## config.mk

```make
export PLATFORM = ihp-sg13g2
export DESIGN_NAME = gate_seq_ctrl
export DESIGN_NICKNAME = d
export VERILOG_FILES = /design/src/rtl/gate_seq_ctrl.sv
export SDC_FILE = /design/constraint.sdc
export NUM_CORES = 1
export LEC_CHECK = 0
export BUFFER_PORTS_ARGS = -buffer_cell sg13g2_buf_1
export CORE_AREA = 22 22 87 90
export CTS_CLUSTER_SIZE = 5
export DETAILED_ROUTE_END_ITERATION = 12
export DIE_AREA = 0 0 109 112
export PLACE_DENSITY = 0.61
export SYNTH_ARGS = -nofsm -noshare
export SYNTH_HDL_FRONTEND = slang
export SYNTH_SLANG_ARGS = --single-unit
```

## constraint.sdc

```tcl
create_clock -name clk -period 1.2 [get_ports clk]
set_clock_uncertainty 0.15 [all_clocks]
set_input_delay 0.36 -clock clk [delete_from_list [all_inputs] [get_ports clk]]
set_output_delay 0.36 -clock clk [all_outputs]
set_load 0.02 [all_outputs]
```

## src/rtl/gate_seq_ctrl.sv

```systemverilog
// Walks all four input vectors of a 2-input gate, waits SETTLE cycles per vector,
// and checks the gate output against the EXPECT truth table. All outputs are registered.
module gate_seq_ctrl #(
    parameter int         SETTLE = 2,
    parameter int         CNT_W  = 4,
    parameter logic [3:0] EXPECT = 4'b1110
) (
    input  logic       clk,
    input  logic       rst,
    input  logic       start,
    input  logic       z_in,
    output logic       a_out,
    output logic       b_out,
    output logic [1:0] vec_idx,
    output logic       busy,
    output logic       done,
    output logic       pass,
    output logic [3:0] fail_mask
);

    typedef enum logic [2:0] {
        S_IDLE,
        S_DRIVE,
        S_WAIT,
        S_CHECK,
        S_DONE
    } state_t;

    state_t             state_q, state_d;
    logic [1:0]         vec_idx_q, vec_idx_d;
    logic [CNT_W-1:0]   cnt_q, cnt_d;
    logic [3:0]         fail_mask_q, fail_mask_d;
    logic               pass_q, pass_d;
    logic               busy_q, busy_d;
    logic               done_q, done_d;
    logic               a_q, a_d;
    logic               b_q, b_d;

    always_comb begin
        state_d     = state_q;
        vec_idx_d   = vec_idx_q;
        cnt_d       = cnt_q;
        fail_mask_d = fail_mask_q;
        pass_d      = pass_q;

        unique case (state_q)
            S_IDLE: begin
                if (start) begin
                    state_d     = S_DRIVE;
                    fail_mask_d = 4'b0000;
                    pass_d      = 1'b0;
                    vec_idx_d   = 2'd0;
                end
            end
            S_DRIVE: begin
                cnt_d   = '0;
                state_d = S_WAIT;
            end
            S_WAIT: begin
                cnt_d = cnt_q + 1'b1;
                if (cnt_q == CNT_W'(SETTLE - 1)) begin
                    state_d = S_CHECK;
                end
            end
            S_CHECK: begin
                // Case inequality so an X/Z from the gate is flagged in simulation.
                if (z_in !== EXPECT[vec_idx_q]) begin
                    fail_mask_d[vec_idx_q] = 1'b1;
                end
                if (vec_idx_q == 2'd3) begin
                    state_d = S_DONE;
                    pass_d  = (fail_mask_d == 4'b0000);
                end else begin
                    vec_idx_d = vec_idx_q + 2'd1;
                    state_d   = S_DRIVE;
                end
            end
            S_DONE: begin
                state_d = S_IDLE;
            end
            default: begin
                state_d = S_IDLE;
            end
        endcase

        // Outputs are decoded from the next state so they are valid in the state's own cycle.
        busy_d = (state_d == S_DRIVE) || (state_d == S_WAIT) || (state_d == S_CHECK);
        done_d = (state_d == S_DONE);
        a_d    = busy_d & vec_idx_d[1];
        b_d    = busy_d & vec_idx_d[0];
    end

    always_ff @(posedge clk) begin
        if (rst) begin
            state_q     <= S_IDLE;
            vec_idx_q   <= 2'd0;
            cnt_q       <= '0;
            fail_mask_q <= 4'b0000;
            pass_q      <= 1'b0;
            busy_q      <= 1'b0;
            done_q      <= 1'b0;
            a_q         <= 1'b0;
            b_q         <= 1'b0;
        end else begin
            state_q     <= state_d;
            vec_idx_q   <= vec_idx_d;
            cnt_q       <= cnt_d;
            fail_mask_q <= fail_mask_d;
            pass_q      <= pass_d;
            busy_q      <= busy_d;
            done_q      <= done_d;
            a_q         <= a_d;
            b_q         <= b_d;
        end
    end

    assign a_out     = a_q;
    assign b_out     = b_q;
    assign vec_idx   = vec_idx_q;
    assign busy      = busy_q;
    assign done      = done_q;
    assign pass      = pass_q;
    assign fail_mask = fail_mask_q;

endmodule
```

# Yosys cells after proc, flatten, opt, wreduce, memory -nomap -nowiden
# Cells that the tools add are included.
totals:
  regBits: 18
  input_bits: 4
  output_inout_bits: 11
  wordCells: 56
op_classes:
  n_addsub: 2
  magnitude_cmp: 2
  n_eq_ne: 12
  muxes: 19
  bitwise: 3
  reduce_logical: 9
ops:
  columns: ["cell", "n"]
  rows:
  - ["4-bit one-hot mux with 2 select lines", 2]
  - ["3-bit by 2-bit == test with 1-bit output (second input constant)", 4]
  - ["4-bit 2-to-1 mux", 3]
  - ["3-bit one-hot mux with 4 select lines", 1]
  - ["3-bit 2-to-1 mux", 3]
  - ["3-bit by 1-bit == test with 1-bit output (second input constant)", 2]
  - ["4-bit by 1-bit adder with 4-bit output (second input constant)", 1]
  - ["4-bit by 1-bit == test with 1-bit output (second input constant)", 1]
  - ["4-bit zero test", 1]
  - ["1-bit 2-to-1 mux", 4]
  - ["2-bit 2-to-1 mux", 2]
  - ["2-bit inequality test (second input constant)", 2]
  - ["4-bit bitwise OR", 1]
  - ["2-bit one-hot mux with 2 select lines", 1]
  - ["2-bit nonzero test", 2]
  - ["3-bit == test (second input constant)", 1]
  - ["3-bit zero test", 1]
  - ["2-bit by 3-bit less-than comparator with 1-bit output (second input constant)", 1]
  - ["3-bit AND reduction", 1]
  - ["2-bit by 1-bit adder with 2-bit output (second input constant)", 1]
  - ["1-bit bitwise AND", 2]
  - ["1-bit binary-select mux with 2-bit select", 1]
  - ["1-bit demux with 2-bit select", 1]
  - ["2-bit == test (second input constant)", 1]
  - ["other kinds (6)", 7]

# Logic depth before layout (Yosys ltp)
# Gate-level depths: netlist (run 1).
logic_depth:
  ltp_word: 10
  mapped_depth: 5
  ltp_nobuf: 4

# Worst setup path after synthesis (run 1)
# Ideal clock, no wire load.
synth_timing:
  kind: "register to register"
  from: "register vec_idx_q[0] (netlist: vec_idx[0])"
  to: "register pass_q (netlist: pass)"
  setup_ns: 0.118
  arrival_ns: 0.728
  t_required_ns: 0.932
  path_slack_ns: 0.204
  path_stages_with_launch: 6
  path_buffers: 1
  period_less_slack_ns: 0.996
  cell_sequence: "dfrbpq_1 -> buf_8 -> nand4_1 -> nor3_2 -> nand3_1 -> nand2_1"
synth_between:
  elab_chain_cells: 10
  elab_cells_between_ends: 17
  cone_classes: "2 x order compare; 3 x eq/ne; 8 x mux; 1 x bitwise; 3 x reduce/logical"
synth_rtl:
  columns: ["element", "line_no", "text"]
  rows:
  - ["start, declared", "30", "logic [1:0] vec_idx_q, vec_idx_d;"]
  - ["start signal, assigned", "106", "vec_idx_q <= vec_idx_d;"]
  - ["2-bit by 3-bit less-than comparator with 1-bit output (not written as such) or 2-bit by 1-bit greater-or-equal comparator with 1-bit output (tied branches)", "68", "fail_mask_d[vec_idx_q] = 1'b1;"]
  - ["1-bit logical AND (not written as such)", "68", null]
  - ["1-bit 2-to-1 mux (not written as such)", "68", null]
  - ["1-bit demux with 2-bit select", "68", null]
  - ["4-bit bitwise OR (no source line)", null, null]
  - ["4-bit 2-to-1 mux", "67", "if (z_in !== EXPECT[vec_idx_q]) begin"]
  - ["4-bit 2-to-1 mux", "46", "unique case (state_q)"]
  - ["4-bit zero test", "72", "pass_d = (fail_mask_d == 4'b0000);"]
  - ["1-bit 2-to-1 mux", "70", "if (vec_idx_q == 2'd3) begin"]
  - ["1-bit one-hot mux with 2 select lines", "46", null]
  - ["end signal, assigned", "109", "pass_q <= pass_d;"]
  - ["end, declared", "33", "logic pass_q, pass_d;"]
# Several ways; a longest one is shown, not always the timed one. The select of a mux whose other input is x is not followed.
# A chain may end at the register's enable or synchronous reset.

# Worst setup path after layout (run 1)
layout_timing:
  from: "register state_q[1]"
  to: "register cnt_q[3]"
layout_between:
  elab_chain_cells: 2
  elab_cells_between_ends: 4
  cone_classes: "2 x eq/ne; 1 x mux; 1 x reduce/logical"
layout_rtl:
  columns: ["element", "line_no", "text"]
  rows:
  - ["start, declared", "29", "state_t state_q, state_d;"]
  - ["start signal, assigned", "105", "state_q <= state_d;"]
  - ["3-bit by 2-bit == test with 1-bit output or 3-bit by 1-bit == test with 1-bit output (tied branches)", "46", null]
  - ["4-bit one-hot mux with 2 select lines or 2-bit nonzero test (tied branches)", null, null]
  - ["end signal, assigned", "107", "cnt_q <= cnt_d;"]
  - ["end, declared", "31", "logic [CNT_W-1:0] cnt_q, cnt_d;"]
# Several ways; a longest one is shown, not always the timed one.

==> flow_metrics.env, run 1 <==
export IMPL_yosys_warnings=1
export IMPL_grt_max_degree=9
export IMPL_antenna_found_initial=0
export IMPL_total_power_mw=1.12
export IMPL_max_stage_delay_ns=0.28
export IMPL_worstSetupPathType="reg2reg"
export IMPL_slew_viol_final=0
export IMPL_avgSynthCellArea_sq_um=16.4
export IMPL_synth_top_area_share_pct=50.8
export IMPL_status="completed"
export IMPL_cp_max_fo=8
export IMPL_worstMarginPinSlew_ns=0.205
export IMPL_switchingPower_mw=0.205
export IMPL_reg2reg_depth=5
export IMPL_dieArea_sq_um=12200
export IMPL_final_antenna_net_count=0
export IMPL_max_freq_mhz=888
export IMPL_wl_metal3_mm=1.32
export IMPL_drt_iter0_drc=60
export IMPL_cts_tree="built"
export IMPL_place_congestion=0.494
export IMPL_clock_latency_ns=0.19
export IMPL_critPathTopFamily="flip-flops"
export IMPL_routed_wl_mm=2.84
export IMPL_path_clk_slew_ns=0.05
export IMPL_io_buffer_count=14
export IMPL_wl_metal4_microns=79
export IMPL_syn_to_final_growth_pct=17.2
export IMPL_reg2reg_to="cnt_q[3]"
export IMPL_worstPathRequired_ns=1.12
export IMPL_fp_row_count=17
export IMPL_hold_path_cell_count=2
export IMPL_p_comb_share_pct=8.8
export IMPL_n_tap_cell=0
export IMPL_power_leakage_nw=144
export IMPL_fin_crit_sh_pct=93.9
export IMPL_final_cell_mix="buf_1, dfrbpq_1, tiehi"
export IMPL_p_seq_share_pct=71.4
export IMPL_n_antenna_cell=0
export IMPL_vias=797
export IMPL_drv_fanout=0
export IMPL_finalHoldViolCount=0
export IMPL_crit_chain="buf_2 > nand4_1 > nor3_1 > o21ai_1 > a21oi_1"
export IMPL_critPathBufInv=1
export IMPL_critPathLaunchType="register"
export IMPL_wl_per_cell_microns=19.8
export IMPL_die_w_microns=109
export IMPL_vdd_drop_max_uv=4400
export IMPL_synth_cells=100
export IMPL_clk_path_buf_depth=2
export IMPL_core_sq_um=4160
export IMPL_reg2reg_slack_ns=0.07
export IMPL_drt_metal2_wl_mm=1.44
export IMPL_endpoint_kind="register"
export IMPL_switching_share_pct=18.4
export IMPL_syn_area_sq_um=1640
export IMPL_instances_no_fill=143
export IMPL_hp_class="reg2reg"
export IMPL_final_nets=146
export IMPL_r2r_start="state_q[1]"
export IMPL_crit_slowest_cell="dfrbpq_1"
export IMPL_hpwl_mm=2.21
export IMPL_cts_sinks=17
export IMPL_p_int_mw=0.910
export IMPL_cts_buffers=5
export IMPL_max_slew_margin_pct=91.8
export IMPL_final_common_cell="buf_1"
export IMPL_initial_utilization_pct=39.3
export IMPL_setup_viol=0
export IMPL_synth_cell_type_count=23
export IMPL_grt_overflow=0
export IMPL_hold_end="fail_mask[3]"
export IMPL_vias_per_cell=5.57
export IMPL_synth_seq_area_share_pct=50.8
export IMPL_layout_drive_gt1_share_pct=7.69
export IMPL_top_layer="Metal4"
export IMPL_drv_cap=0
export IMPL_drt_pass1_iter_count=4
export IMPL_yosysTopAreaCell="dfrbpq_1"
export IMPL_postCtsSetupBuffers=0
export IMPL_grt_util_all_layers_pct=3.62
export IMPL_cellPowerDensity_nw_per_um2=581
export IMPL_period_needed_ns=1.13
export IMPL_htreeDepth=2
export IMPL_die_height_microns=112
export IMPL_cts_root_buffer="buf_2"
export IMPL_drc=0
export IMPL_netlist_top_cells_area="dfrbpq_1, a22oi_1, nor2b_1"
export IMPL_dp_cells=135
export IMPL_first_global_vias=831
export IMPL_cp_arrival_ns=1.04
export IMPL_clkPwrFrac_pct=19.8
export IMPL_synth_seq_cells=17
export IMPL_grt_first_pass_wirelength_mm=4.82
export IMPL_ios=15
export IMPL_fillers=262
export IMPL_worstHoldStart="fail_mask[3]"
power by group through the flow:
stage	Combinational [mW]	Clock (mW)	Sequential [mW]
2_1_floorplan	0.0834	0	0.807
3_5_place_dp	0.0959	0	0.809
3_3_place_gp	0.0965	0	0.809
4_1_cts	0.0966	0.233	0.796
5_1_grt	0.112	0.261	0.796
6_report	0.0977	0.221	0.797
tightest hold or removal path, stage by stage (launching register included):
cell and delay (ns):
dfrbpq_1 0.20, a21oi_1 0.07, nor2_1 0.03
metrics by stage:
step	hold WS [ns]	TNS (ns)	area (sq um)	utilization, %	worst slack [ns]
floorplan	0.152	0	1750	-	0.204
global placement	0.170	0	1850	44.4	0.0968
detailed placement	0.170	0	1850	44.4	0.0981
CTS	0.185	0	1910	45.8	0.0748
global route	0.205	-0.00214	1920	46.1	-0.00214
finish	0.181	0	1920	46.1	0.0736
registers in the layout, indices dropped and copies added, names as in the netlist:
signal / cells
a_out: 1
b_out: 1
busy: 1
cnt_q: 4
fail_mask: 4
pass: 1
state_q: 3
vec_idx: 2
cell families (layout without fill, tap and decap cells):
kind of cell	after synthesis	after routing	share of synthesized area [%]
simple gates	48	48	27.0
compound gates	23	23	13.9
flops	17	17	50.8
other cells	1	17	0.443
xor+xnor	1	1	0.886
buf+inv	10	37	6.87
what timing repair did:
action | 4_1_cts | 5_1_grt
hold endpoints to repair | 0 | 0
hold buffers | 0 | 0
gates resized for setup | 0 | 1
setup endpoints to repair | 0 | 2
Yosys cell counts:
| master | count |
|---|---|
| nand2_1 | 2 |
| nand3b_1 | 1 |
| and2_1 | 5 |
| nor3_2 | 1 |
| nor2_1 | 8 |
| dfrbpq_1 | 17 |
| o21ai_1 | 8 |
| nand4_1 | 3 |
| nor4_1 | 3 |
| or2_2 | 1 |
| nor2b_1 | 8 |
| nor2_2 | 1 |
| nor3_1 | 7 |
| xor2_1 | 1 |
| a21oi_1 | 6 |
| tiehi | 1 |
| a21o_1 | 2 |
| a22oi_1 | 7 |
| inv_1 | 5 |
| buf_8 | 3 |
| buf_1 | 2 |
| nand3_1 | 7 |
| nand2b_1 | 1 |
layout make-up:
cell class	count	area [sq um]	share of cell area [%]
clock buffers	5	45.4	2.36
clock inverters	3	16.3	0.851
inverters	5	27.2	1.42
multi-input cells	72	697	36.3
flip-flops and latches	17	833	43.4
tie cells	17	123	6.43
repair buffers	24	178	9.26
layer usage:
metal / up-vias / track usage, %
Metal1: 434 / -
Metal2: 348 / 8.80
Metal3: 15 / 6.07
Metal4: 0 / 0
Metal5: - / 0
how the worst max path moves through the flow:
stage | start | to | slack [ns] | cells past startpoint
floorplan | vec_idx[0] | pass | 0.20 | 5
global placement | start | b_out | 0.1 | 4
detailed placement | start | b_out | 0.1 | 4
CTS | state_q[0] | fail_mask[1] | 0.07 | 5
global route | state_q[1] | state_q[0] | -0.002 | 5
finish | state_q[1] | cnt_q[3] | 0.07 | 5
(Power assumes the default switching activity.)
==> run 2: changes to the inputs <==
--- a/config.mk
+++ b/config.mk
@@ -6,11 +6,11 @@
 export NUM_CORES = 1
 export LEC_CHECK = 0
 export BUFFER_PORTS_ARGS = -buffer_cell sg13g2_buf_1
-export CORE_AREA = 22 22 87 90
+export CORE_AREA = 22 22 85 88
 export CTS_CLUSTER_SIZE = 5
 export DETAILED_ROUTE_END_ITERATION = 12
-export DIE_AREA = 0 0 109 112
-export PLACE_DENSITY = 0.61
+export DIE_AREA = 0 0 107 110
+export PLACE_DENSITY = 0.64
 export SYNTH_ARGS = -nofsm -noshare
 export SYNTH_HDL_FRONTEND = slang
 export SYNTH_SLANG_ARGS = --single-unit
==> run 2 against run 1 <==
Clock power is 2% higher. First-iteration DRC count is 1.7% lower. Worst setup slack hardly changed. Count of clock-buffer cells in the layout stayed put. Sequential cell count stayed put. Non-clock buffer count stayed put. Total power is 0.51% higher. Combinational power is 1% higher. Register-to-register slack hardly changed. Critical path depth is 4 lower.
==> flow_metrics.env, run 2 (same netlist as run 1, synthesis figures left out) <==
export IMPL_status="completed"
export IMPL_drt_pass1_iter_count=4
export IMPL_finalHoldViolCount=0
export IMPL_first_global_vias=762
export IMPL_cts_sinks=17
export IMPL_syn_to_final_growth_pct=17.2
export IMPL_clock_latency_ns=0.19
export IMPL_wl_per_cell_microns=20.2
export IMPL_reg2reg_slack_ns=0.08
export IMPL_fin_crit_sh_pct=93.9
export IMPL_period_needed_ns=1.13
export IMPL_fin_hold_ws_ns=0.196
export IMPL_cts_buffers=5
export IMPL_die_height_microns=110
export IMPL_critPathTopFamily="flip-flops"
export IMPL_grt_overflow=0
export IMPL_cts_tree="built"
export IMPL_worstHoldStart="cnt_q[3]"
export IMPL_layout_drive_gt1_share_pct=7.69
export IMPL_io_buffer_count=14
export IMPL_drv_fanout=0
export IMPL_dieArea_sq_um=11800
export IMPL_power_leakage_nw=133
export IMPL_place_congestion=0.478
export IMPL_routed_wl_mm=2.89
export IMPL_max_stage_delay_ns=0.27
export IMPL_drv_cap=0
export IMPL_cp_max_fo=8
export IMPL_vdd_drop_max_uv=3430
export IMPL_r2r_start="state_q[1]"
export IMPL_cts_root_buffer="buf_2"
export IMPL_hpwl_mm=2.14
export IMPL_worstSetupPathType="reg2out"
export IMPL_max_freq_mhz=888
export IMPL_core_sq_um=4040
export IMPL_worstPathRequired_ns=0.69
export IMPL_crit_slowest_cell="dfrbpq_1"
export IMPL_final_common_cell="buf_1"
export IMPL_endpoint_kind="output port"
export IMPL_die_w_microns=107
export IMPL_critPathBufInv=1
export IMPL_grt_setup_unrepaired="no"
export IMPL_setup_viol=0
export IMPL_max_slew_margin_pct=91.6
export IMPL_ios=15
export IMPL_vias=773
export IMPL_final_antenna_net_count=0
export IMPL_vias_per_cell=5.41
export IMPL_postCtsHoldBufs=0
export IMPL_path_clk_slew_ns=0.06
export IMPL_grt_util_all_layers_pct=3.71
export IMPL_cellPowerDensity_nw_per_um2=584
export IMPL_antenna_found_initial=0
export IMPL_grt_first_pass_wirelength_mm=4.65
export IMPL_slew_viol_final=0
export IMPL_crit_chain="buf_1"
export IMPL_hp_class="reg2reg"
export IMPL_initial_utilization_pct=40.5
export IMPL_n_tap_cell=0
export IMPL_cp_arrival_ns=0.62
export IMPL_n_antenna_cell=0
export IMPL_clk_path_buf_depth=2
export IMPL_fp_row_count=17
export IMPL_critPathLaunch="vec_idx[1]"
export IMPL_fin_tns_setup_ns=0
export IMPL_worstMarginPinSlew_ns=0.210
export IMPL_critPathLaunchType="register"
export IMPL_htreeDepth=2
export IMPL_final_nets=146
export IMPL_drt_iter0_drc=59
export IMPL_final_cell_mix="buf_1, dfrbpq_1, tiehi"
export IMPL_grt_max_degree=9
export IMPL_drc=0
## run 2: cell counts in the layout (fill, tap and decap cells not counted)
Identical to the previous run, type by type.
## run 2: metal layers
layer   wire (microns)  GRT usage (%)  vias up  part of all wire [%]
Metal1               -              -      434                     -
Metal2            1620           10.0      328                    56
Metal3            1210           5.35       11                    42
Metal4              60              0        0                   2.1
Metal5               0              0        -                     0
## run 2: path summary, 6_finish.rpt
check | to | cells past startpoint
worst min register to register | cnt_q[3] | 2
worst min-delay path | cnt_q[3] | 2
worst max register to register | cnt_q[1] | 5
worst max-delay path | vec_idx[1] | 1
## run 2: cell type report
cell class	count	area, sq um
Fill cell	267	2120
Clock buffer	5	45.4
Multi-Input combinational cell	72	697
Timing Repair Buffer	24	178
Tie cell	17	123
Inverter	5	27.2
Clock inverter	3	16.3
Sequential cell	17	833
## run 2: per-stage QoR
step | worst slack (ns) | power, mW | std cells | instance area (sq um) | util [%]
3_5_place_dp | 0.0832 | 0.906 | 135 | 1850 | 45.7
5_1_grt | 0.00908 | 1.16 | 143 | 1920 | 47.5
4_1_cts | 0.0650 | 1.12 | 143 | 1910 | 47.2
2_1_floorplan | 0.204 | 0.890 | 116 | 1750 | -
3_3_place_gp | 0.0835 | 0.906 | 135 | 1850 | 45.7
6_report | 0.0735 | 1.12 | 143 | 1920 | 47.5
## run 2: what timing repair did
action	in CTS	in global routing
setup buffers	0	0
endpoints found under the setup margin	0	1
resized for setup	0	1
## run 2: report_power, final
group,switching (mW),internal [mW]
Combinational,0.0617,0.0374
Sequential,0.0145,0.782
Clock,0.135,0.0904
==> run 3: changes to the inputs <==
--- a/config.mk
+++ b/config.mk
@@ -5,12 +5,13 @@
 export SDC_FILE = /design/constraint.sdc
 export NUM_CORES = 1
 export LEC_CHECK = 0
+export ABC_AREA = 1
 export BUFFER_PORTS_ARGS = -buffer_cell sg13g2_buf_1
 export CORE_AREA = 22 22 85 88
 export CTS_CLUSTER_SIZE = 5
 export DETAILED_ROUTE_END_ITERATION = 12
 export DIE_AREA = 0 0 107 110
-export PLACE_DENSITY = 0.64
+export PLACE_DENSITY = 0.59
 export SYNTH_ARGS = -nofsm -noshare
 export SYNTH_HDL_FRONTEND = slang
 export SYNTH_SLANG_ARGS = --single-unit
==> run 3 against run 2 <==
Count of clock-buffer cells in the layout did not move. Clock power fell by 5%. Sequential share of layout area rose by 3.0 points. Sequential power fell by 1%. Area after synthesis fell by 10%. Critical path depth did not move. Final cell count fell by 3.5%. Combinational power fell by 20%. Register-to-register slack improved by 0.08 ns. Highest routed layer unchanged. Core utilization fell by 3.1 points. Synthesized cell count fell by 5.0%. Worst setup slack improved by 0.016 ns.
==> flow_metrics.env, run 3 <==
export IMPL_period_needed_ns=1.11
export IMPL_max_freq_mhz=900
export IMPL_synth_commonest_cells="dfrbpq_1, inv_1, nand2_1, nor2_1, a21oi_1"
export IMPL_synth_comb_area_leader="simple AND/OR/NAND/NOR gates"
export IMPL_vias=661
export IMPL_worstPathRequired_ns=0.69
export IMPL_cellPowerDensity_nw_per_um2=602
export IMPL_max_slew_margin_pct=92.7
export IMPL_grt_first_pass_wirelength_mm=4.10
export IMPL_fillers=261
export IMPL_critPathBufInv=1
export IMPL_routed_wl_mm=2.45
export IMPL_path_clk_slew_ns=0.05
export IMPL_reg2reg_slack_ns=0.16
export IMPL_yosysMostFrequentCell="dfrbpq_1"
export IMPL_antenna_found_initial=0
export IMPL_die_height_microns=110
export IMPL_status="completed"
export IMPL_seqCellArea_sq_um=833
export IMPL_yosysTopAreaCell="dfrbpq_1"
export IMPL_cts_sinks=17
export IMPL_drv_fanout=0
export IMPL_io_buffer_count=14
export IMPL_synth_flop_cell="dfrbpq_1"
export IMPL_final_nets=141
export IMPL_layout_drive_gt1_share_pct=8.70
export IMPL_synthXorXnorAreaFrac_pct=0
export IMPL_wl_metal3_mm=1.08
export IMPL_critPathTopFamily="flip-flops"
export IMPL_cp_arrival_ns=0.60
export IMPL_synth_simple_area_share_pct=28.0
export IMPL_final_cell_mix="buf_1, dfrbpq_1, tiehi, inv_1"
export IMPL_vias_per_cell=4.79
export IMPL_hp_class="reg2reg"
export IMPL_syn_to_final_growth_pct=21.9
export IMPL_crit_chain="buf_1"
export IMPL_core_sq_um=4040
export IMPL_synth_seq_area_share_pct=56.6
export IMPL_htreeDepth=2
export IMPL_grt_overflow=0
export IMPL_grt_max_degree=8
export IMPL_slew_viol_final=0
export IMPL_cts_buffers=5
export IMPL_clock_latency_ns=0.19
export IMPL_final_area_sq_um=1790
export IMPL_max_stage_delay_ns=0.25
export IMPL_fin_crit_sh_pct=92.6
export IMPL_grt_setup_unrepaired="no"
export IMPL_fin_tns_setup_ns=0
export IMPL_synth_seq_cells=17
export IMPL_avgSynthCellArea_sq_um=15.5
export IMPL_synth_cells=95
export IMPL_synth_cell_type_count=18
export IMPL_worstSetupPathType="reg2out"
export IMPL_dieArea_sq_um=11800
export IMPL_power_leakage_nw=144
export IMPL_n_tap_cell=0
export IMPL_cp_max_fo=7
export IMPL_hpwl_mm=1.99
export IMPL_endpoint_kind="output port"
export IMPL_synth_top_area_share_pct=56.6
export IMPL_postPlaceCellArea_sq_um=1720
export IMPL_wl_metal4_microns=28
export IMPL_wl_per_cell_microns=17.8
export IMPL_cts_root_buffer="buf_2"
export IMPL_drt_metal2_wl_mm=1.34
export IMPL_crit_slowest_cell="dfrbpq_1"
export IMPL_drt_pass1_iter_count=4
export IMPL_netlist_top_cells_area="dfrbpq_1, a21oi_1, nand2_1"
export IMPL_vdd_drop_max_uv=1810
export IMPL_worstMarginPinSlew_ns=0.184
export IMPL_fp_row_count=17
export IMPL_drc=0
export IMPL_multi_input_area_sq_um=553
export IMPL_final_antenna_net_count=0
export IMPL_critPathLaunchType="register"
export IMPL_final_common_cell="buf_1"
export IMPL_syn_area_sq_um=1470
export IMPL_setup_viol=0
export IMPL_drt_iter0_drc=64
export IMPL_grt_util_all_layers_pct=3.41
export IMPL_clk_path_buf_depth=2
export IMPL_cts_tree="built"
export IMPL_yosys_warnings=1
export IMPL_n_antenna_cell=0
export IMPL_synth_compound_area_share_pct=9.61
export IMPL_finalHoldViolCount=0
export IMPL_first_global_vias=669
export IMPL_ios=15
export IMPL_die_w_microns=107
export IMPL_initial_utilization_pct=36.4
export IMPL_place_congestion=0.471
export IMPL_ctsResizeCount=0
export IMPL_drv_cap=0
export IMPL_synthMuxAreaShare_pct=0
==> run 3: cell types whose count changed after synthesis, sizes merged, moves of 4 or more <==
cell   delta
nand2    +11
buf       -4
inv       +8
a22oi     -4
nor2b     -7
nor2      +6
o21ai     -5
nand3     -4
==> run 3: repair_timing <==
item / CTS / global route
endpoints found under the hold margin: 0 / 0
setup endpoints to repair: 0 / 2
setup buffers: 0 / 1
hold buffers: 0 / 0
==> run 3: metrics by stage <==
stage / hold slack [ns] / power [mW] / cells / setup WS [ns] / utilization [%]
6_report: 0.160 / 1.08 / 138 / 0.0890 / 44.4
5_1_grt: 0.190 / 1.13 / 138 / 0.0113 / 44.4
4_1_cts: 0.159 / 1.09 / 137 / 0.0684 / 44.1
3_5_place_dp: 0.144 / 0.875 / 129 / 0.0575 / 42.5
3_3_place_gp: 0.144 / 0.873 / 129 / 0.0645 / 42.5
2_1_floorplan: 0.126 / 0.850 / 111 / 0.124 / -
==> run 3: report_power, final <==
part / switching [mW] / internal [mW]
combinational: 0.0516 / 0.0272
sequential: 0.00645 / 0.780
clock: 0.124 / 0.0900
total: 0.182 / 0.898
==> run 3: per-layer routing <==
metal / GRT usage [%] / vias up / share of wire (%)
Metal3: 5.45 / 6 / 44
Metal4: 0 / 0 / 1.1
Metal2: 8.50 / 267 / 55
Metal5: 0 / - / 0
Metal1: - / 388 / -
==> run 3: kinds of logic after synthesis <==
kind of cell | Yosys count
other | 1
buffers and inverters | 14
AND/OR/NAND/NOR | 48
flip-flops | 17
AO/OA/AOI/OAI | 15
==> run 3: path summary, 6_finish.rpt <==
kind	depth (start not counted)	to	from
setup / recovery	1	vec_idx[0]	vec_idx[0]
hold reg to reg	2	cnt_q[2]	cnt_q[2]
setup reg to reg	7	b_out	state_q[0]
hold / removal	2	cnt_q[2]	cnt_q[2]
==> run 3: layout make-up <==
cell class	instances	area share, %
multi-input combinational	63	30.8
clock inverter	3	0.910
tie	17	6.88
clock buffer	5	2.53
timing repair buffer	20	8.49
sequential	17	46.4
inverter	13	3.94
